==> config.mk <==
export PLATFORM = ihp-sg13g2
export DESIGN_NAME = video_stream_meas
export DESIGN_NICKNAME = d
export VERILOG_FILES = /design/src/rtl/video_meas_pkg.sv /design/src/rtl/video_meas_satcnt.sv /design/src/rtl/video_stream_meas.sv
export SDC_FILE = /design/constraint.sdc
export NUM_CORES = 1
export LEC_CHECK = 0
export ABC_AREA = 1
export CORE_AREA = 18 18 246 249
export DETAILED_ROUTE_END_ITERATION = 7
export DIE_AREA = 0 0 264 267
export DONT_BUFFER_PORTS = 1
export GPL_ROUTABILITY_DRIVEN = 0
export GPL_TIMING_DRIVEN = 0
export HOLD_SLACK_MARGIN = 0.15
export PLACE_DENSITY_LB_ADDON = 0.05
export SETUP_SLACK_MARGIN = 0.05
export SKIP_LAST_GASP = 1
export SYNTH_ARGS = -nofsm -noshare
export SYNTH_HDL_FRONTEND = slang
export SYNTH_SLANG_ARGS = --single-unit
export TNS_END_PERCENT = 50
==> constraint.sdc <==
create_clock -name clk -period 4.21 [get_ports clk]
set_input_delay 0.2105 -clock clk [delete_from_list [all_inputs] [get_ports clk]]
set_output_delay 0.2105 -clock clk [all_outputs]
set_load 0.02 [all_outputs]
==> src/rtl/video_meas_pkg.sv <==
`default_nettype none
// ============================================================================
// Module   : video_meas_pkg
// Purpose  : Shared types and constants for the video stream measurement
//            block: FSM state encoding, result record, default counter width.
// Ports    : none (package)
// Revision : 1.0 - initial release
// ============================================================================
package video_meas_pkg;

  // Default width of the pixel and line counters.
  localparam int C_CNT_WIDTH  = 13;

  // The result record is sized for the widest supported counter, so it does
  // not depend on the CNT_WIDTH parameter of any particular instance.
  // Counter widths are therefore limited to fewer than C_MEAS_CNT_W bits.
  localparam int C_MEAS_CNT_W = 32;

  localparam logic [1:0] C_ST_IDLE  = 2'd0;
  localparam logic [1:0] C_ST_FRAME = 2'd1;
  localparam logic [1:0] C_ST_DONE  = 2'd2;

  typedef enum logic [1:0] {
    ST_IDLE  = C_ST_IDLE,
    ST_FRAME = C_ST_FRAME,
    ST_DONE  = C_ST_DONE
  } state_e;

  typedef struct packed {
    logic [C_MEAS_CNT_W-1:0] width;
    logic [C_MEAS_CNT_W-1:0] height;
    logic [31:0]             checksum;
    logic                    err_width;
    logic                    err_ovf;
  } meas_t;

endpackage
`default_nettype wire

==> src/rtl/video_meas_satcnt.sv <==
`default_nettype none
// ============================================================================
// Module   : video_meas_satcnt
// Purpose  : Saturating up-counter with synchronous clear, enable and an
//            overflow indication.
// Ports    : clk    - clock
//            rst_n  - synchronous reset, active low
//            i_clr  - restart the count; with i_en also high the count
//                     restarts at 1 (the enabling event is the first one)
//            i_en   - count one event
//            o_cnt  - current count, sticks at all-ones
//            o_ovf  - high when an event arrives while the count is already
//                     at all-ones (the event could not be counted)
// Revision : 1.0 - initial release
// ============================================================================
module video_meas_satcnt
  import video_meas_pkg::*;
#(
  parameter int WIDTH = C_CNT_WIDTH
) (
  input  logic             clk,
  input  logic             rst_n,
  input  logic             i_clr,
  input  logic             i_en,
  output logic [WIDTH-1:0] o_cnt,
  output logic             o_ovf
);

  localparam logic [WIDTH-1:0] C_MAX = '1;
  localparam logic [WIDTH-1:0] C_ONE = {{(WIDTH-1){1'b0}}, 1'b1};

  logic [WIDTH-1:0] r_cnt;

  always_ff @(posedge clk) begin
    if (!rst_n) begin
      r_cnt <= '0;
    end else if (i_clr) begin
      r_cnt <= i_en ? C_ONE : '0;
    end else if (i_en && (r_cnt != C_MAX)) begin
      r_cnt <= r_cnt + C_ONE;
    end
  end

  assign o_cnt = r_cnt;
  assign o_ovf = i_en & ~i_clr & (r_cnt == C_MAX);

endmodule
`default_nettype wire

==> src/rtl/video_stream_meas.sv <==
`default_nettype none
// ============================================================================
// Module   : video_stream_meas
// Purpose  : Measures each frame of a di/de/hs/vs video stream: width of the
//            first line, number of non-empty lines, 32-bit pixel sum, plus
//            line-length mismatch and counter saturation flags. Results are
//            published with a one-cycle valid pulse after the frame ends.
// Ports    : clk, rst_n        - clock, synchronous active-low reset
//            di_i, de_i        - pixel data and qualifier
//            hs_i              - one-cycle line-start pulse
//            vs_i              - frame-valid level
//            width_o, height_o - first-line pixel count, non-empty lines
//            checksum_o        - sum mod 2^32 of qualified pixels
//            frame_cnt_o       - frames measured since reset (wraps)
//            err_width_o       - a line differed in length from the first
//            err_ovf_o         - a pixel or line counter saturated
//            meas_valid_o      - one-cycle pulse, results updated
// Revision : 1.0 - initial release
// ============================================================================
module video_stream_meas
  import video_meas_pkg::*;
#(
  parameter int PIXEL_WIDTH = 8,
  parameter int CNT_WIDTH   = C_CNT_WIDTH,
  parameter int FCNT_WIDTH  = 16
) (
  input  logic                   clk,
  input  logic                   rst_n,
  input  logic [PIXEL_WIDTH-1:0] di_i,
  input  logic                   de_i,
  input  logic                   hs_i,
  input  logic                   vs_i,
  output logic [CNT_WIDTH-1:0]   width_o,
  output logic [CNT_WIDTH-1:0]   height_o,
  output logic [31:0]            checksum_o,
  output logic [FCNT_WIDTH-1:0]  frame_cnt_o,
  output logic                   err_width_o,
  output logic                   err_ovf_o,
  output logic                   meas_valid_o
);

  localparam logic [FCNT_WIDTH-1:0] C_FONE = {{(FCNT_WIDTH-1){1'b0}}, 1'b1};

  state_e                r_state;
  logic                  r_vs_q;
  logic [CNT_WIDTH-1:0]  r_ref_w;
  logic [31:0]           r_sum;
  logic                  r_err_width;
  logic                  r_err_ovf;
  meas_t                 r_meas;
  logic [FCNT_WIDTH-1:0] r_fcnt;
  logic                  r_valid;

  logic                  w_vs_rise;
  logic                  w_vs_fall;
  logic                  w_start;
  logic                  w_close;
  logic                  w_line_en;
  logic                  w_pix_en;
  logic [CNT_WIDTH-1:0]  w_pix_cnt;
  logic [CNT_WIDTH-1:0]  w_line_cnt;
  logic                  w_pix_ovf;
  logic                  w_line_ovf;

  assign w_vs_rise = vs_i & ~r_vs_q;
  assign w_vs_fall = ~vs_i & r_vs_q;

  // A new frame may start from IDLE or directly from DONE, so a one-cycle
  // vs gap between frames loses nothing.
  assign w_start   = ((r_state == ST_IDLE) || (r_state == ST_DONE)) && w_vs_rise;

  // The falling edge of vs closes the last line just like an hs pulse.
  assign w_close   = (r_state == ST_FRAME) && (hs_i || !vs_i);
  assign w_line_en = w_close && (w_pix_cnt != '0);
  assign w_pix_en  = (r_state == ST_FRAME) && de_i && vs_i;

  // Clear and count in the same cycle yields 1: the hs-coincident pixel is
  // the first pixel of the new line.
  video_meas_satcnt #(.WIDTH(CNT_WIDTH)) u_pix_cnt (
    .clk   (clk),
    .rst_n (rst_n),
    .i_clr (w_start | w_close),
    .i_en  (w_pix_en),
    .o_cnt (w_pix_cnt),
    .o_ovf (w_pix_ovf)
  );

  video_meas_satcnt #(.WIDTH(CNT_WIDTH)) u_line_cnt (
    .clk   (clk),
    .rst_n (rst_n),
    .i_clr (w_start),
    .i_en  (w_line_en),
    .o_cnt (w_line_cnt),
    .o_ovf (w_line_ovf)
  );

  always_ff @(posedge clk) begin
    if (!rst_n) begin
      r_state     <= ST_IDLE;
      // Pretend vs was already high so a frame in flight at reset release
      // produces no rising edge and is skipped.
      r_vs_q      <= 1'b1;
      r_ref_w     <= '0;
      r_sum       <= '0;
      r_err_width <= 1'b0;
      r_err_ovf   <= 1'b0;
      r_meas      <= '0;
      r_fcnt      <= '0;
      r_valid     <= 1'b0;
    end else begin
      r_vs_q  <= vs_i;
      r_valid <= (r_state == ST_DONE);

      case (r_state)
        ST_IDLE:  if (w_vs_rise) r_state <= ST_FRAME;
        ST_FRAME: if (w_vs_fall) r_state <= ST_DONE;
        ST_DONE:  r_state <= w_vs_rise ? ST_FRAME : ST_IDLE;
        default:  r_state <= ST_IDLE;
      endcase

      if (r_state == ST_DONE) begin
        r_meas.width     <= C_MEAS_CNT_W'(r_ref_w);
        r_meas.height    <= C_MEAS_CNT_W'(w_line_cnt);
        r_meas.checksum  <= r_sum;
        r_meas.err_width <= r_err_width;
        r_meas.err_ovf   <= r_err_ovf;
        r_fcnt           <= r_fcnt + C_FONE;
      end

      if (w_start) begin
        r_ref_w     <= '0;
        r_sum       <= '0;
        r_err_width <= 1'b0;
        r_err_ovf   <= 1'b0;
      end else begin
        if (w_line_en) begin
          // Line count still zero means this is the first non-empty line.
          if (w_line_cnt == '0) begin
            r_ref_w <= w_pix_cnt;
          end else if (w_pix_cnt != r_ref_w) begin
            r_err_width <= 1'b1;
          end
        end
        if (w_pix_en) begin
          r_sum <= r_sum + 32'(di_i);
        end
        if (w_pix_ovf || w_line_ovf) begin
          r_err_ovf <= 1'b1;
        end
      end
    end
  end

  assign width_o      = r_meas.width[CNT_WIDTH-1:0];
  assign height_o     = r_meas.height[CNT_WIDTH-1:0];
  assign checksum_o   = r_meas.checksum;
  assign err_width_o  = r_meas.err_width;
  assign err_ovf_o    = r_meas.err_ovf;
  assign frame_cnt_o  = r_fcnt;
  assign meas_valid_o = r_valid;

  // Upper bits of the wide result record are always zero for this instance.
  logic w_unused;
  assign w_unused = ^{r_meas.width[C_MEAS_CNT_W-1:CNT_WIDTH],
                      r_meas.height[C_MEAS_CNT_W-1:CNT_WIDTH]};

endmodule
`default_nettype wire

==> ihp-sg13g2_excerpts/config.mk <==
# Some lines of ihp-sg13g2/config.mk
# A value set with ?= is a default, which the design's own settings replace.
export DONT_USE_CELLS += \
sg13g2_lgcp_1 \
sg13g2_sighold \
sg13g2_slgcp_1 \
sg13g2_dfrbp_2
export IO_PLACER_V ?= Metal2
export IO_PLACER_H ?= Metal3
export MIN_ROUTING_LAYER    ?= Metal2
export MAX_ROUTING_LAYER    ?= Metal5
==> ihp-sg13g2_excerpts/tech.lef <==
# Some lines of ihp-sg13g2/lef/sg13g2_tech.lef
LAYER Metal2
  TYPE ROUTING ;
  DIRECTION VERTICAL ;
  PITCH 0.48 ;
  WIDTH 0.20 ;
END Metal2
LAYER Metal3
  TYPE ROUTING ;
  DIRECTION HORIZONTAL ;
  PITCH 0.42 ;
  WIDTH 0.20 ;
END Metal3
LAYER Metal4
  TYPE ROUTING ;
  DIRECTION VERTICAL ;
  PITCH 0.48 ;
  WIDTH 0.20 ;
END Metal4
LAYER Metal5
  TYPE ROUTING ;
  DIRECTION HORIZONTAL ;
  PITCH 0.42 ;
  WIDTH 0.20 ;
END Metal5
# Some lines of ihp-sg13g2/lef/sg13g2_stdcell.lef
SITE CoreSite
  CLASS CORE ;
  SIZE 0.48 BY 3.78 ;
END CoreSite
==> ihp-sg13g2_excerpts/setRC.tcl <==
# Some lines of ihp-sg13g2/setRC.tcl
# kohm/um and pF/um, for estimates until the routed wires are extracted.
set_layer_rc -layer Metal2 -resistance 2.53519E-03 -capacitance 1.69121E-04
set_layer_rc -layer Metal3 -resistance 1.54329E-03 -capacitance 1.82832E-04
set_layer_rc -layer Metal4 -resistance 6.31424E-04 -capacitance 1.66454E-04
set_layer_rc -layer Metal5 -resistance 6.84051E-04 -capacitance 8.57431E-05
set_wire_rc -signal -resistance 2.07259E-03 -capacitance 1.73072E-04
set_wire_rc -clock -resistance 2.48603E-03 -capacitance 1.44812E-04
==> ihp-sg13g2_excerpts/cells.lib <==
/* An excerpt, not the whole library; the values are those that the flow read. It holds, for a
   selection of cell families, the type with the most total area after synthesis of the first run.
   It also covers part of the worst setup path after synthesis of the first run. Some of that path's
   arcs have their delay table, in full. Further tables are examples, with their first few index
   points only. Everything else is left out. */
/* ihp-sg13g2/lib/sg13g2_stdcell_typ_1p20V_25C.lib */
library (sg13g2_stdcell_typ_1p20V_25C) {
  delay_model : table_lookup;
  capacitive_load_unit (1,pf);
  leakage_power_unit : "1pW";
  time_unit : "1ns";
  voltage_unit : "1V";
  nom_temperature : 25;
  nom_voltage : 1.2;
  operating_conditions (sg13g2_stdcell_typ_1p20V_25C) {
    process : 1;
    temperature : 25;
    voltage : 1.2;
  }
  power_lut_template (POWER_7x7ds1) {
    variable_1 : input_transition_time;
    variable_2 : total_output_net_capacitance;
  }
  lu_table_template (TIMING_DELAY_7x7ds1) {
    variable_1 : input_net_transition;
    variable_2 : total_output_net_capacitance;
  }
  power_lut_template (passive_POWER_7x1ds1) {
    variable_1 : input_transition_time;
  }
  cell (sg13g2_a21oi_1) {
    area : 9.072;
    cell_leakage_power : 114.477;
    pin (Y) {
      direction : "output";
      function : "!((A1*A2)+B1)";
      internal_power () {
        related_pin : "B1";
        rise_power (POWER_7x7ds1) {
          index_1 ("0.0186, 0.0966");
          index_2 ("0.001, 0.0234");
          values ( \
            "0.00220478, 0.00264468", \
            "0.00214634, 0.00240001" \
          );
        }
      }
    }
    pin (A1) {
      direction : "input";
      capacitance : 0.00301392;
    }
    pin (A2) {
      direction : "input";
      capacitance : 0.00304949;
    }
    pin (B1) {
      direction : "input";
      capacitance : 0.00287829;
    }
  }
  cell (sg13g2_dfrbpq_1) {
    area : 48.9888;
    cell_leakage_power : 510.516;
    pin (Q) {
      direction : "output";
      function : "IQ";
      timing () {
        related_pin : "CLK";
        timing_sense : non_unate;
        timing_type : rising_edge;
        cell_fall (TIMING_DELAY_7x7ds1) {
          index_1 ("0.0186, 0.0966, 0.174, 0.3294, 0.6408, 1.263, 2.5074");
          index_2 ("0.001, 0.0234, 0.039, 0.0648, 0.108, 0.18, 0.3");
          values ( \
            "0.154285, 0.209118, 0.243731, 0.300859, 0.396453, 0.555453, 0.820278", \
            "0.191894, 0.246853, 0.281603, 0.338701, 0.434144, 0.593605, 0.857955", \
            "0.217177, 0.272107, 0.306819, 0.363899, 0.459339, 0.618299, 0.883161", \
            "0.253708, 0.308658, 0.343414, 0.400468, 0.495945, 0.654813, 0.919667", \
            "0.304544, 0.359502, 0.394272, 0.451322, 0.546755, 0.705678, 0.97054", \
            "0.373717, 0.428682, 0.463415, 0.520528, 0.615938, 0.774976, 1.03977", \
            "0.460282, 0.51517, 0.549932, 0.607023, 0.702482, 0.861511, 1.12629" \
          );
        }
      }
    }
    pin (CLK) {
      direction : "input";
      capacitance : 0.00276968;
      internal_power () {
        rise_power (passive_POWER_7x1ds1) {
          index_1 ("0.0186, 0.0966");
          values ( \
            "0.0110468, 0.0106605" \
          );
        }
      }
    }
    pin (D) {
      direction : "input";
      capacitance : 0.00141962;
    }
    pin (RESET_B) {
      direction : "input";
      capacitance : 0.00508666;
    }
    ff (IQ,IQN) {
      clear : "RESET_B'";
      clocked_on : "CLK";
      next_state : "D";
    }
  }
  cell (sg13g2_nand2_2) {
    area : 10.8864;
    pin (Y) {
      direction : "output";
      function : "!(A*B)";
      timing () {
        related_pin : "A";
        timing_sense : negative_unate;
        timing_type : combinational;
        cell_fall (TIMING_DELAY_7x7ds1) {
          index_1 ("0.0186, 0.0966, 0.174, 0.3294, 0.6408, 1.263, 2.5074");
          index_2 ("0.001, 0.0468, 0.078, 0.1296, 0.216, 0.36, 0.6");
          values ( \
            "0.027759, 0.128487, 0.194985, 0.3049, 0.488909, 0.795165, 1.30555", \
            "0.0486642, 0.169885, 0.237191, 0.347275, 0.531201, 0.837848, 1.34838", \
            "0.0604594, 0.205843, 0.277278, 0.388975, 0.572965, 0.879277, 1.39052", \
            "0.0763355, 0.262417, 0.345925, 0.467489, 0.655471, 0.962134, 1.4726", \
            "0.099341, 0.346731, 0.452737, 0.598365, 0.809961, 1.12933, 1.64114", \
            "0.131764, 0.467953, 0.607116, 0.796369, 1.05556, 1.42464, 1.97195", \
            "0.178595, 0.631576, 0.82412, 1.07624, 1.41814, 1.88283, 2.53313" \
          );
        }
      }
    }
    pin (A) {
      direction : "input";
      capacitance : 0.00559162;
    }
    pin (B) {
      direction : "input";
      capacitance : 0.00571313;
    }
  }
  cell (sg13g2_nor2_2) {
    area : 10.8864;
    pin (Y) {
      direction : "output";
      function : "!(A+B)";
      timing () {
        related_pin : "A";
        timing_sense : negative_unate;
        timing_type : combinational;
        cell_rise (TIMING_DELAY_7x7ds1) {
          index_1 ("0.0186, 0.0966, 0.174, 0.3294, 0.6408, 1.263, 2.5074");
          index_2 ("0.001, 0.0234, 0.039, 0.0648, 0.108, 0.18, 0.3");
          values ( \
            "0.0393946, 0.106203, 0.15156, 0.226241, 0.351065, 0.55913, 0.905332", \
            "0.0627281, 0.136898, 0.183051, 0.258155, 0.383367, 0.591488, 0.938075", \
            "0.0745904, 0.16073, 0.209575, 0.286174, 0.411712, 0.620061, 0.966714", \
            "0.0886413, 0.198483, 0.254663, 0.338018, 0.468399, 0.678387, 1.02547", \
            "0.103554, 0.253653, 0.325128, 0.424193, 0.570256, 0.792368, 1.14477", \
            "0.12346, 0.326083, 0.422011, 0.551189, 0.728166, 0.984079, 1.36435", \
            "0.151259, 0.4223, 0.551574, 0.725507, 0.961217, 1.27751, 1.72753" \
          );
        }
      }
    }
    pin (A) {
      direction : "input";
      capacitance : 0.00580332;
    }
    pin (B) {
      direction : "input";
      capacitance : 0.00560432;
    }
  }
  cell (sg13g2_o21ai_1) {
    area : 9.072;
    cell_leakage_power : 126.64;
    pin (Y) {
      direction : "output";
      function : "!((A1+A2)*B1)";
    }
    pin (A1) {
      direction : "input";
      capacitance : 0.00337155;
    }
    pin (A2) {
      direction : "input";
      capacitance : 0.0033406;
    }
    pin (B1) {
      direction : "input";
      capacitance : 0.00320963;
    }
  }
}
# Yosys cells after proc, flatten, opt, wreduce, memory -nomap -nowiden
# Index checks and enable logic that the tools add are counted.
[word_totals]
input_bits = 13
output_inout_bits = 77
ff_bits = 153
word_cells = 71
[classes]
addsub = 4
bitwise = 13
n_eq_ne = 9
n_reduce_logical = 20
n_mux = 10
[ops]
columns = ["op", "n"]
rows = [
  ["13-bit two-way mux", 4],
  ["32-bit by 8-bit adder with 32-bit output", 1],
  ["13-bit by 1-bit adder with 13-bit output, second input constant", 2],
  ["13-bit == test, second input constant", 2],
  ["13-bit != test, second input constant", 2],
  ["16-bit by 1-bit adder with 16-bit output, second input constant", 1],
  ["13-bit zero test", 1],
  ["13-bit != test", 1],
  ["13-bit nonzero test", 1],
  ["1-bit logical AND", 7],
  ["1-bit AND", 6],
  ["1-bit inverter", 6],
  ["2-bit case mux with 3 select lines", 1],
  ["2-bit two-way mux", 2],
  ["2-bit != test, second input constant", 2],
  ["2-bit AND reduction", 2],
  ["2-bit nonzero test", 2],
  ["1-bit logical OR", 3],
  ["1-bit two-way mux", 3],
  ["3-bit AND reduction", 1],
  ["2-bit by 1-bit == test with 1-bit output, second input constant", 1],
  ["2-bit == test, second input constant", 1],
  ["2-bit zero test", 1],
  ["2-bit OR reduction", 1],
  ["other kinds (2)", 2],
]

# Depth between registers and ports, before layout
# Gate-level depths: netlist of the first run.
[logic_depth]
depth_word = 8
mapped_depth = 25
ltp_nobuf = 24

# Hierarchy
# From an unflattened synthesis of the first run, not the netlist that was laid out.
[hier_totals]
cells_unflattened = 833
area_unflattened_um2 = 13186.9
[by_module_without_submodules]
columns = ["mod", "cells_each", "instances", "seq_area_each_um2", "area_each_um2"]
rows = [
  ["video_stream_meas", 643, 1, 6221.6, 10574.2],
  ["video_meas_satcnt", 95, 2, 636.9, 1306.4],
]

# Least setup slack after synthesis of the first run
# Ideal clock, no wire load.
[synth_path]
path_type = "register to register"
startpoint = "reg r_state[0]"
endpoint = "reg r_fcnt[15] (netlist: frame_cnt_o[15])"
period_less_slack_ns = 1.673
t_arrival_ns = 1.550
stages_incl_launch_ff = 25
required_ns = 4.087
setup_time_ns = 0.123
path_slack_ns = 2.537
n_path_buf = 1
path_cell_list = "dfrbpq_1 nor2_2 buf_8 nand2_2 inv_2 nand2_1 inv_2 nand2_1 inv_2 nand2_1 inv_2 nand2_1 inv_2 nand2_2 nor2b_2 nand2_2 nor2b_2 nand2_2 nor2b_2 nand2_2 nor2b_2 nand2_2 nor2b_2 o21ai_1 a21oi_1"
[synth_rtl]
columns = ["item", "line_no", "text"]
rows = [
  ["from (decl)", "video_stream_meas.sv:44", "state_e r_state;"],
  ["from (signal assigned)", "video_stream_meas.sv:117", "ST_DONE: r_state <= w_vs_rise ? ST_FRAME : ST_IDLE;"],
  ["to (signal assigned)", "video_stream_meas.sv:127", "r_fcnt <= r_fcnt + C_FONE;"],
  ["to (decl)", "video_stream_meas.sv:51", "logic [FCNT_WIDTH-1:0] r_fcnt;"],
]

# Worst setup path in the final report of the first run
[layout_path]
startpoint = "in di_i[0]"
endpoint = "reg r_sum[24]"
[layout_via]
elab_chain_len = 1
[layout_rtl]
columns = ["item", "line_no", "text"]
rows = [
  ["from (decl)", "video_stream_meas.sv:29", "input logic [PIXEL_WIDTH-1:0] di_i,"],
  ["32-bit by 8-bit adder with 32-bit output", "video_stream_meas.sv:145", "r_sum <= r_sum + 32'(di_i);"],
  ["to (signal assigned)", "video_stream_meas.sv:145", ""],
  ["to (decl)", "video_stream_meas.sv:47", "logic [31:0] r_sum;"],
]
# No other way between the ends.
# A chain may end at the register's enable or synchronous reset.

# Cells and area after synthesis of the first run, for the excerpt's cell types
[synth_cell_usage]
columns = ["lib_cell", "n", "total_area_um2"]
rows = [
  ["dfrbpq_1", 153, 7495.3],
  ["a21oi_1", 102, 925.3],
  ["o21ai_1", 89, 807.4],
  ["nand2_2", 15, 163.3],
  ["nor2_2", 5, 54.4],
  ["other types (26)", 425, 3408.8],
  ["all cells", 789, 12854.6],
]

# Slew, load and delay along the worst setup path after synthesis of the first run
# Ideal clock, no wire load.
[synth_launch]
path_type = "register to register"
launch_clk_at_ns = 0.0000
[synth_arcs]
columns = ["lib_cell", "pins", "edges", "in_slew_ns", "load_pF", "arc_delay_ns"]
rows = [
  ["dfrbpq_1", "CLK to Q", "rise to fall", 0.0000, 0.0177, 0.1862],
  ["nor2_2", "A to Y", "fall to rise", 0.0624, 0.0087, 0.0769],
  ["buf_8", "A to X", "rise to rise", 0.0573, 0.0149, 0.0801],
  ["nand2_2", "A to Y", "rise to fall", 0.0228, 0.0056, 0.0391],
  ["inv_2", "A to Y", "fall to rise", 0.0408, 0.0089, 0.0351],
  ["nand2_1", "A to Y", "rise to fall", 0.0296, 0.0056, 0.0531],
  ["inv_2", "A to Y", "fall to rise", 0.0540, 0.0089, 0.0386],
  ["nand2_1", "A to Y", "rise to fall", 0.0320, 0.0056, 0.0539],
  ["inv_2", "A to Y", "fall to rise", 0.0540, 0.0089, 0.0386],
  ["nand2_1", "A to Y", "rise to fall", 0.0320, 0.0056, 0.0539],
  ["inv_2", "A to Y", "fall to rise", 0.0540, 0.0089, 0.0386],
  ["nand2_1", "A to Y", "rise to fall", 0.0320, 0.0056, 0.0539],
  ["inv_2", "A to Y", "fall to rise", 0.0540, 0.0116, 0.0433],
  ["nand2_2", "A to Y", "rise to fall", 0.0372, 0.0083, 0.0496],
  ["nor2b_2", "A to Y", "fall to rise", 0.0483, 0.0117, 0.0717],
  ["nand2_2", "A to Y", "rise to fall", 0.0703, 0.0083, 0.0599],
  ["nor2b_2", "A to Y", "fall to rise", 0.0483, 0.0117, 0.0717],
  ["nand2_2", "A to Y", "rise to fall", 0.0703, 0.0083, 0.0599],
  ["nor2b_2", "A to Y", "fall to rise", 0.0483, 0.0117, 0.0717],
  ["nand2_2", "A to Y", "rise to fall", 0.0703, 0.0083, 0.0599],
  ["nor2b_2", "A to Y", "fall to rise", 0.0483, 0.0117, 0.0717],
  ["nand2_2", "A to Y", "rise to fall", 0.0703, 0.0083, 0.0599],
  ["nor2b_2", "A to Y", "fall to rise", 0.0483, 0.0096, 0.0653],
  ["o21ai_1", "A2 to Y", "rise to fall", 0.0623, 0.0028, 0.0605],
  ["a21oi_1", "B1 to Y", "fall to rise", 0.0472, 0.0014, 0.0567],
]
[synth_path_end]
t_arrival_ns = 1.5497
required_ns = 4.0865
path_slack_ns = 2.5368

==> impl_metrics.toml, run 1 <==
[timing]
fin_crit_sh_pct = 49.1
period_minus_slack_ps = 2070
fin_skew_ps = 5.67
relSlewSlack_pct = 88.9
slew_violations = 0
setup_violations = 0
hold_viol_final = 0
fanout_violations = 1
rsz0062_at_grt = "false"
fmax_mhz = 484
tightest_slew_ps = 279
setup_tns_ps = 0

[die]
tap_cells = 0
die_h_um = 267
die_area_um2 = 70500
ios = 90
num_rows = 60
start_util_pct = 24.9
die_x_um = 264
fp.coreArea_um2 = 51600

[clock_tree]
clock-sinks = 153
cts.path.max_buffers = 3
clkSlewWorstSetupHoldPaths_ps = 30
clk_latency_ps = 370
cts_tree = "built"
cts_setup_buffers = 0
cts-root-buf = "buf_8"
numCtsBuffers = 49
htreeDepth = 5
ctsResizeCount = 0
cts_hold_buf = 10

[logic_synthesis]
ys_ff_latch = 153
syn_avg_cell_area_um2 = 16.3
yosys.area.top_type_share_pct = 58.3
synth_cell_type_count = 31
yosysWarnings = 1
synth_top_cell_by_area = "dfrbpq_1"
synth_area_leaders = "dfrbpq_1, a21oi_1, o21ai_1"
syn_area_um2 = 12900
synthCells = 789
yosysSeqAreaShare_pct = 58.3

[run_status]
outcome = "finished with violations"
failed_checks = "fanout limit"

[critical_path]
path_class = "in -> reg"
timing.reg2reg.setup_slack_ps = 2190
cp_common_cell = "nand2_2"
r2r_start = "r_sum[0]$_SDFFE_PP0P_"
crit_path_end_kind = "register"
r2r-end = "r_sum[24]$_SDFFE_PP0P_"
arrival_ps = 2310
r2r_cells = 15
slowest_delay_ps = 410
critical_path_required_ps = 4460
crit_chain = "dlygate4sd3_1, nand2_2, inv_2, a21oi_2, nand2_2, nand3_1, nand2_2, nand4_1, nand2_2, nand4_1, nor3_2, nand3_1, nor3_2, and2_1, nor2_1, nor2_2"
path_max_fanout = 6
crit_slowest_cell = "dlygate4sd3_1"
crit_path_start_kind = "input pin"

[final_layout]
area_growth_pct = 23.8
final_area_um2 = 15900
multi_input_area_um2 = 4410
area.sequential_um2 = 7500
n_fill_cell = 3475
stdcell_count = 1041
drive_gt1_share_pct = 8.74
antenna_cells = 0
nets = 1049

[grt]
antenna_found_initial = 0
grt_max_degree = 17
grt_pass1_vias = 6211
grt_usage_pct = 5.80
overflow = 0
grt_pass1_wl_um = 45700

[detailed_routing]
drc = 0
wl_metal2_um = 15600
routedWlPerCell_um = 29.1
viasPerCell = 5.46
wl_um = 30300
vias = 5689
drt-pass1-iter-count = 4
drtIter0Drc = 199
drt.antenna.violating_nets = 0
wl_metal3_um = 14600
routed-wl-metal4_um = 142

[placement]
dpl.hpwl_um = 23900
place_area_um2 = 14200
portBuffers = 0
dp_cells = 975

[hold_path]
whs_endpoint = "r_sum[4]$_SDFFE_PP0P_"
hold_start = "di_i[3]"
whs_path_depth = 4
worstHoldPathType = "in -> reg"

[power]
ir_drop_v = 0.00244
powerDensity_nw_per_um2 = 233
p_leak_nw = 2290
finalPower_mw = 3.71

[flow_run]
cap_violations = 0
==> Yosys cell counts <==
| cell type | number |
|---|---|
| dfrbpq_1 | 153 |
| inv_1 | 111 |
| a21oi_1 | 102 |
| o21ai_1 | 89 |
| nor2_1 | 69 |
| nor3_1 | 58 |
| nand2_1 | 54 |
| buf_1 | 32 |
| nand2_2 | 15 |
| nand3_1 | 12 |
| xnor2_1 | 12 |
| a22oi_1 | 11 |
| nand4_1 | 11 |
| nor4_1 | 11 |
| inv_2 | 8 |
| nor2b_2 | 6 |
| a221oi_1 | 5 |
| nor2_2 | 5 |
| nand2b_1 | 4 |
| nor2b_1 | 4 |
| nor3_2 | 3 |
| a21oi_2 | 2 |
| and2_1 | 2 |
| and3_1 | 2 |
| xor2_1 | 2 |
| and4_1 | 1 |
| buf_2 | 1 |
| buf_4 | 1 |
| buf_8 | 1 |
| nand3b_1 | 1 |
| tiehi | 1 |
==> critical path: cells and delay by family <==
family | cells | cell delay (ps)
AO/OA/AOI/OAI | 1 | 70
buffers and inverters | 2 | 450
AND/OR/NAND/NOR | 13 | 1580
==> placed cells by master (no fill, tap or decap), types with 2 or more instances in the layout <==
cell / Yosys / layout
xnor2_1: 12 / 12
nor3_2: 3 / 3
and3_1: 2 / 2
nor2_2: 5 / 5
a221oi_1: 5 / 5
buf_16: 0 / 16
dlygate4sd3_1: 0 / 10
nor2b_2: 6 / 6
nand4_1: 11 / 11
nor2b_1: 4 / 4
dfrbpq_1: 153 / 153
tiehi: 1 / 153
inv_1: 111 / 118
a22oi_1: 11 / 11
nand3_1: 12 / 12
buf_1: 32 / 66
and2_1: 2 / 2
o21ai_1: 89 / 89
a21oi_2: 2 / 2
a21oi_1: 102 / 102
nand2b_1: 4 / 4
nand2_2: 15 / 15
inv_2: 8 / 8
nand2_1: 54 / 54
nor2_1: 69 / 69
buf_8: 1 / 34
nor4_1: 11 / 11
xor2_1: 2 / 2
nor3_1: 58 / 58
==> per-layer routing <==
layer	part of all wire (%)	vias to the layer above	global-route usage, %
Metal1	-	3113	-
Metal3	48	33	10.3
Metal5	0	-	0
Metal4	0.47	0	0
Metal2	51	2543	13.2
==> worst max path at each step <==
stage | from | to | depth (start not counted)
floorplan | r_state[0]$_SDFFE_PN0P_ | frame_cnt_o[15]$_SDFFE_PN0P_ | 24
global placement | r_state[0]$_SDFFE_PN0P_ | r_sum[24]$_SDFFE_PP0P_ | 11
detailed placement | r_state[0]$_SDFFE_PN0P_ | r_sum[24]$_SDFFE_PP0P_ | 11
CTS | r_state[0]$_SDFFE_PN0P_ | u_pix_cnt.o_cnt[9]$_SDFFE_PN0P_ | 13
global route | r_state[0]$_SDFFE_PN0P_ | r_sum[24]$_SDFFE_PP0P_ | 11
finish | di_i[0] | r_sum[24]$_SDFFE_PP0P_ | 16
==> where the power goes <==
group / switching, mW / internal (mW) / total, mW
combinational: 0.0557 / 0.0204 / 0.0762
sequential: 0.00336 / 1.97 / 1.98
clock: 0.522 / 1.13 / 1.65
total: 0.581 / 3.13 / 3.71
==> area by class of cell <==
cell class                      instances  area share, %
Sequential cell                       153           47.1
Multi-Input combinational cell        481           27.7
Clock buffer                           49           9.45
Tie cell                              153           6.98
Inverter                              119           4.16
Timing Repair Buffer                   44           2.58
Buffer                                 35           1.76
Clock inverter                          7          0.239
==> cells by family after synthesis <==
family	synth area share (%)
AND/OR/NAND/NOR	17.5
AO/OA/AOI/OAI	15.2
buffers and inverters	7.33
flip-flops	58.3
XOR/XNOR	1.58
other	0.0565
==> sequential cells by signal, indices dropped and copies added, names as in the netlist <==
| register | cells |
|---|---|
| checksum_o | 32 |
| r_sum | 32 |
| frame_cnt_o | 16 |
| height_o | 13 |
| r_ref_w | 13 |
| u_line_cnt.o_cnt | 13 |
| u_pix_cnt.o_cnt | 13 |
| width_o | 13 |
| r_state | 2 |
| err_ovf_o | 1 |
| err_width_o | 1 |
| meas_valid_o | 1 |
| r_err_ovf | 1 |
| r_err_width | 1 |
| r_vs_q | 1 |
==> stage by stage <==
stage          hold slack [ps]  util, %  setup slack, ps
2_1_floorplan              265        -             2540
3_3_place_gp               274     27.0             2090
3_5_place_dp               275     27.5             2130
4_1_cts                    151     30.8             2090
5_1_grt                    167     30.8             1910
6_report                   171     30.8             2140
Note: power is estimated with default switching activity, not from simulation.
==> run 2: changes to the inputs <==
Settings changed: ABC_AREA 1 to 0, CORE_AREA 18 18 246 249 to 18 18 258 261, DIE_AREA 0 0 264 267 to 0 0 276 279.
Clock period 4.21 ns to 1.8 ns, I/O delays scaled along.
==> impl_metrics.toml, run 2 <==
[run_status]
outcome = "finished with violations"
failed_checks = "fanout limit"

[critical_path]
path_max_fanout = 8
path_class = "reg -> reg"
slowest_delay_ps = 190
crit_chain = "buf_4, nand2_1, o21ai_1, a21oi_1, nor3_2, o21ai_1, buf_2, buf_1, nor3_2, mux2_1"
timing.reg2reg.setup_slack_ps = 160
crit_path_start_kind = "register"
crit_path_end_kind = "register"
arrival_ps = 1900
crit_family = "compound AO/OA/AOI/OAI gates"
worst-path-buf-inv = 3
crit_slowest_cell = "o21ai_1"
critical_path_required_ps = 2060

[final_layout]
mostFrequentLayoutCell = "tiehi"
drive_gt1_share_pct = 10.3
area_growth_pct = 24.0
final_area_um2 = 17600
nets = 1071
stdcell_count = 1064
layout_common_cells = "tiehi, dfrbpq_1, nor2_1"
fin_util_pct = 30.4

[die]
die_h_um = 279
die_area_um2 = 77000
die_x_um = 276
ios = 90
fp.coreArea_um2 = 57900
tap_cells = 0
start_util_pct = 24.5
num_rows = 64

[logic_synthesis]
yosys.area.top_type_share_pct = 52.8
ys.flop_type = "dfrbpq_1"
yosys.cell_count.top_type = "dfrbpq_1"
yosysWarnings = 1
syn_area_um2 = 14200
ys_ff_latch = 153
syn_avg_cell_area_um2 = 18.0
synthCells = 790
ys_top_cells_by_count = "dfrbpq_1, nor2_1, and2_1"
synth_area_leaders = "dfrbpq_1, mux2_1, and2_1"
synth_cell_type_count = 34
synth_top_cell_by_area = "dfrbpq_1"
yosysSeqAreaShare_pct = 52.8

[placement]
place_ws_ps = -231
portBuffers = 0
dpl.hpwl_um = 25000
dp_cells = 975
place_area_um2 = 15600

[grt]
grt_pass1_vias = 6221
grt_pass1_wl_um = 48200
overflow = 0
grt_max_degree = 17
antenna_found_initial = 0
grt_usage_pct = 5.72

[detailed_routing]
routedWlPerCell_um = 30.6
drc = 0
drtIter0Drc = 181
routed-wl-metal4_um = 122
wl_metal2_um = 18400
drt.antenna.violating_nets = 0
wl_metal3_um = 14100
wl_um = 32500
viasPerCell = 5.37
vias = 5709
drt-pass1-iter-count = 4

[power]
pwr-share-clk_pct = 44.6
power_frac_comb_pct = 2.3
sw_frac_of_total_pct = 15.7
p_int_mw = 7.32
finalPower_mw = 8.68
ir_drop_v = 0.0161
switching_power_mw = 1.36
p_leak_nw = 2590
seqPwrFrac_pct = 53.1
powerDensity_nw_per_um2 = 493

[clock_tree]
cts_tree = "built"
clock-sinks = 153
htreeDepth = 5
cts-root-buf = "buf_8"
clkSlewWorstSetupHoldPaths_ps = 30
clk_latency_ps = 370
numCtsBuffers = 49
cts.path.max_buffers = 3

[timing]
setup_violations = 0
hold_viol_final = 0
fin_crit_sh_pct = 91.3
setup_tns_ps = 0
rsz0062_at_grt = "true"
fanout_violations = 1
hold_ws_ps = 170
fin_skew_ps = 6.22
tightest_slew_ps = 325
fmax_mhz = 609
relSlewSlack_pct = 87.0
slew_violations = 0
finalWorstSetupSlack_ps = 157
period_minus_slack_ps = 1640

[hold_path]
worstHoldPathType = "in -> reg"

[flow_run]
cap_violations = 0
run 2: changes by cell type after synthesis, moves of 20 or more:
cell and change:
nor3_1 -44, xor2_1 +30, mux2_1 +66, nor2_1 +20
o21ai_1 -66, a21oi_1 -68, and2_1 +82, inv_1 -88
run 2: layer usage:
| metal | vias up | GRT usage [%] | part of all wire (%) |
|---|---|---|---|
| Metal1 | 3151 | - | - |
| Metal2 | 2535 | 14.3 | 56 |
| Metal3 | 23 | 9.12 | 43 |
| Metal4 | 0 | 0 | 0.37 |
| Metal5 | - | 0 | 0 |
run 2: cell type report:
class                           count  area, um^2
Multi-Input combinational cell    555        6100
Buffer                             58         504
Clock inverter                      7        38.1
Inverter                           23         125
Timing Repair Buffer               65         720
Sequential cell                   153        7500
Tie cell                          153        1110
Clock buffer                       49        1500
Fill cell                        3885       40300
Antenna cell                        1        5.44
run 2: timing repair:
action	CTS	global route
hold buffers	22	0
hold endpoints to repair	25	0
setup endpoints to repair	35	36
gates resized for setup	6	17
pin swaps	6	10
setup buffers	6	4
run 2: worst paths after layout:
check	endpoint	start	cells past startpoint
worst max-delay path	r_sum[25]$_SDFFE_PP0P_	r_sum[5]$_SDFFE_PP0P_	10
worst min register to register	r_state[1]$_SDFFE_PN0P_	r_vs_q$_SDFF_PN1_	2
worst min-delay path	u_pix_cnt.o_cnt[0]$_SDFFE_PN0P_	vs_i	5
worst max register to register	r_sum[25]$_SDFFE_PP0P_	r_sum[5]$_SDFFE_PP0P_	10
run 2: worst register-to-register path, delay by kind of cell (launching register included):
family | cells | stage delay [ps]
flops | 1 | 170
simple gates | 3 | 340
mux | 1 | 180
buf+inv | 3 | 410
compound gates | 3 | 430
run 2: power by group through the flow:
| stage | Sequential (mW) | Clock [mW] | Combinational (mW) |
|---|---|---|---|
| 2_1_floorplan | 4.65 | 0 | 0.107 |
| 3_5_place_dp | 4.65 | 0 | 0.177 |
| 6_report | 4.61 | 3.87 | 0.203 |
| 4_1_cts | 4.61 | 4.00 | 0.209 |
| 3_3_place_gp | 4.65 | 0 | 0.160 |
| 5_1_grt | 4.61 | 4.15 | 0.237 |
run 2: cell families after synthesis:
group | after synthesis | synth area share [%]
AO/OA/AOI/OAI | 68 | 4.66
XOR/XNOR | 63 | 6.44
buffers and inverters | 81 | 4.43
flip-flops | 153 | 52.8
multiplexers | 66 | 8.43
other | 1 | 0.0511
AND/OR/NAND/NOR | 358 | 23.2
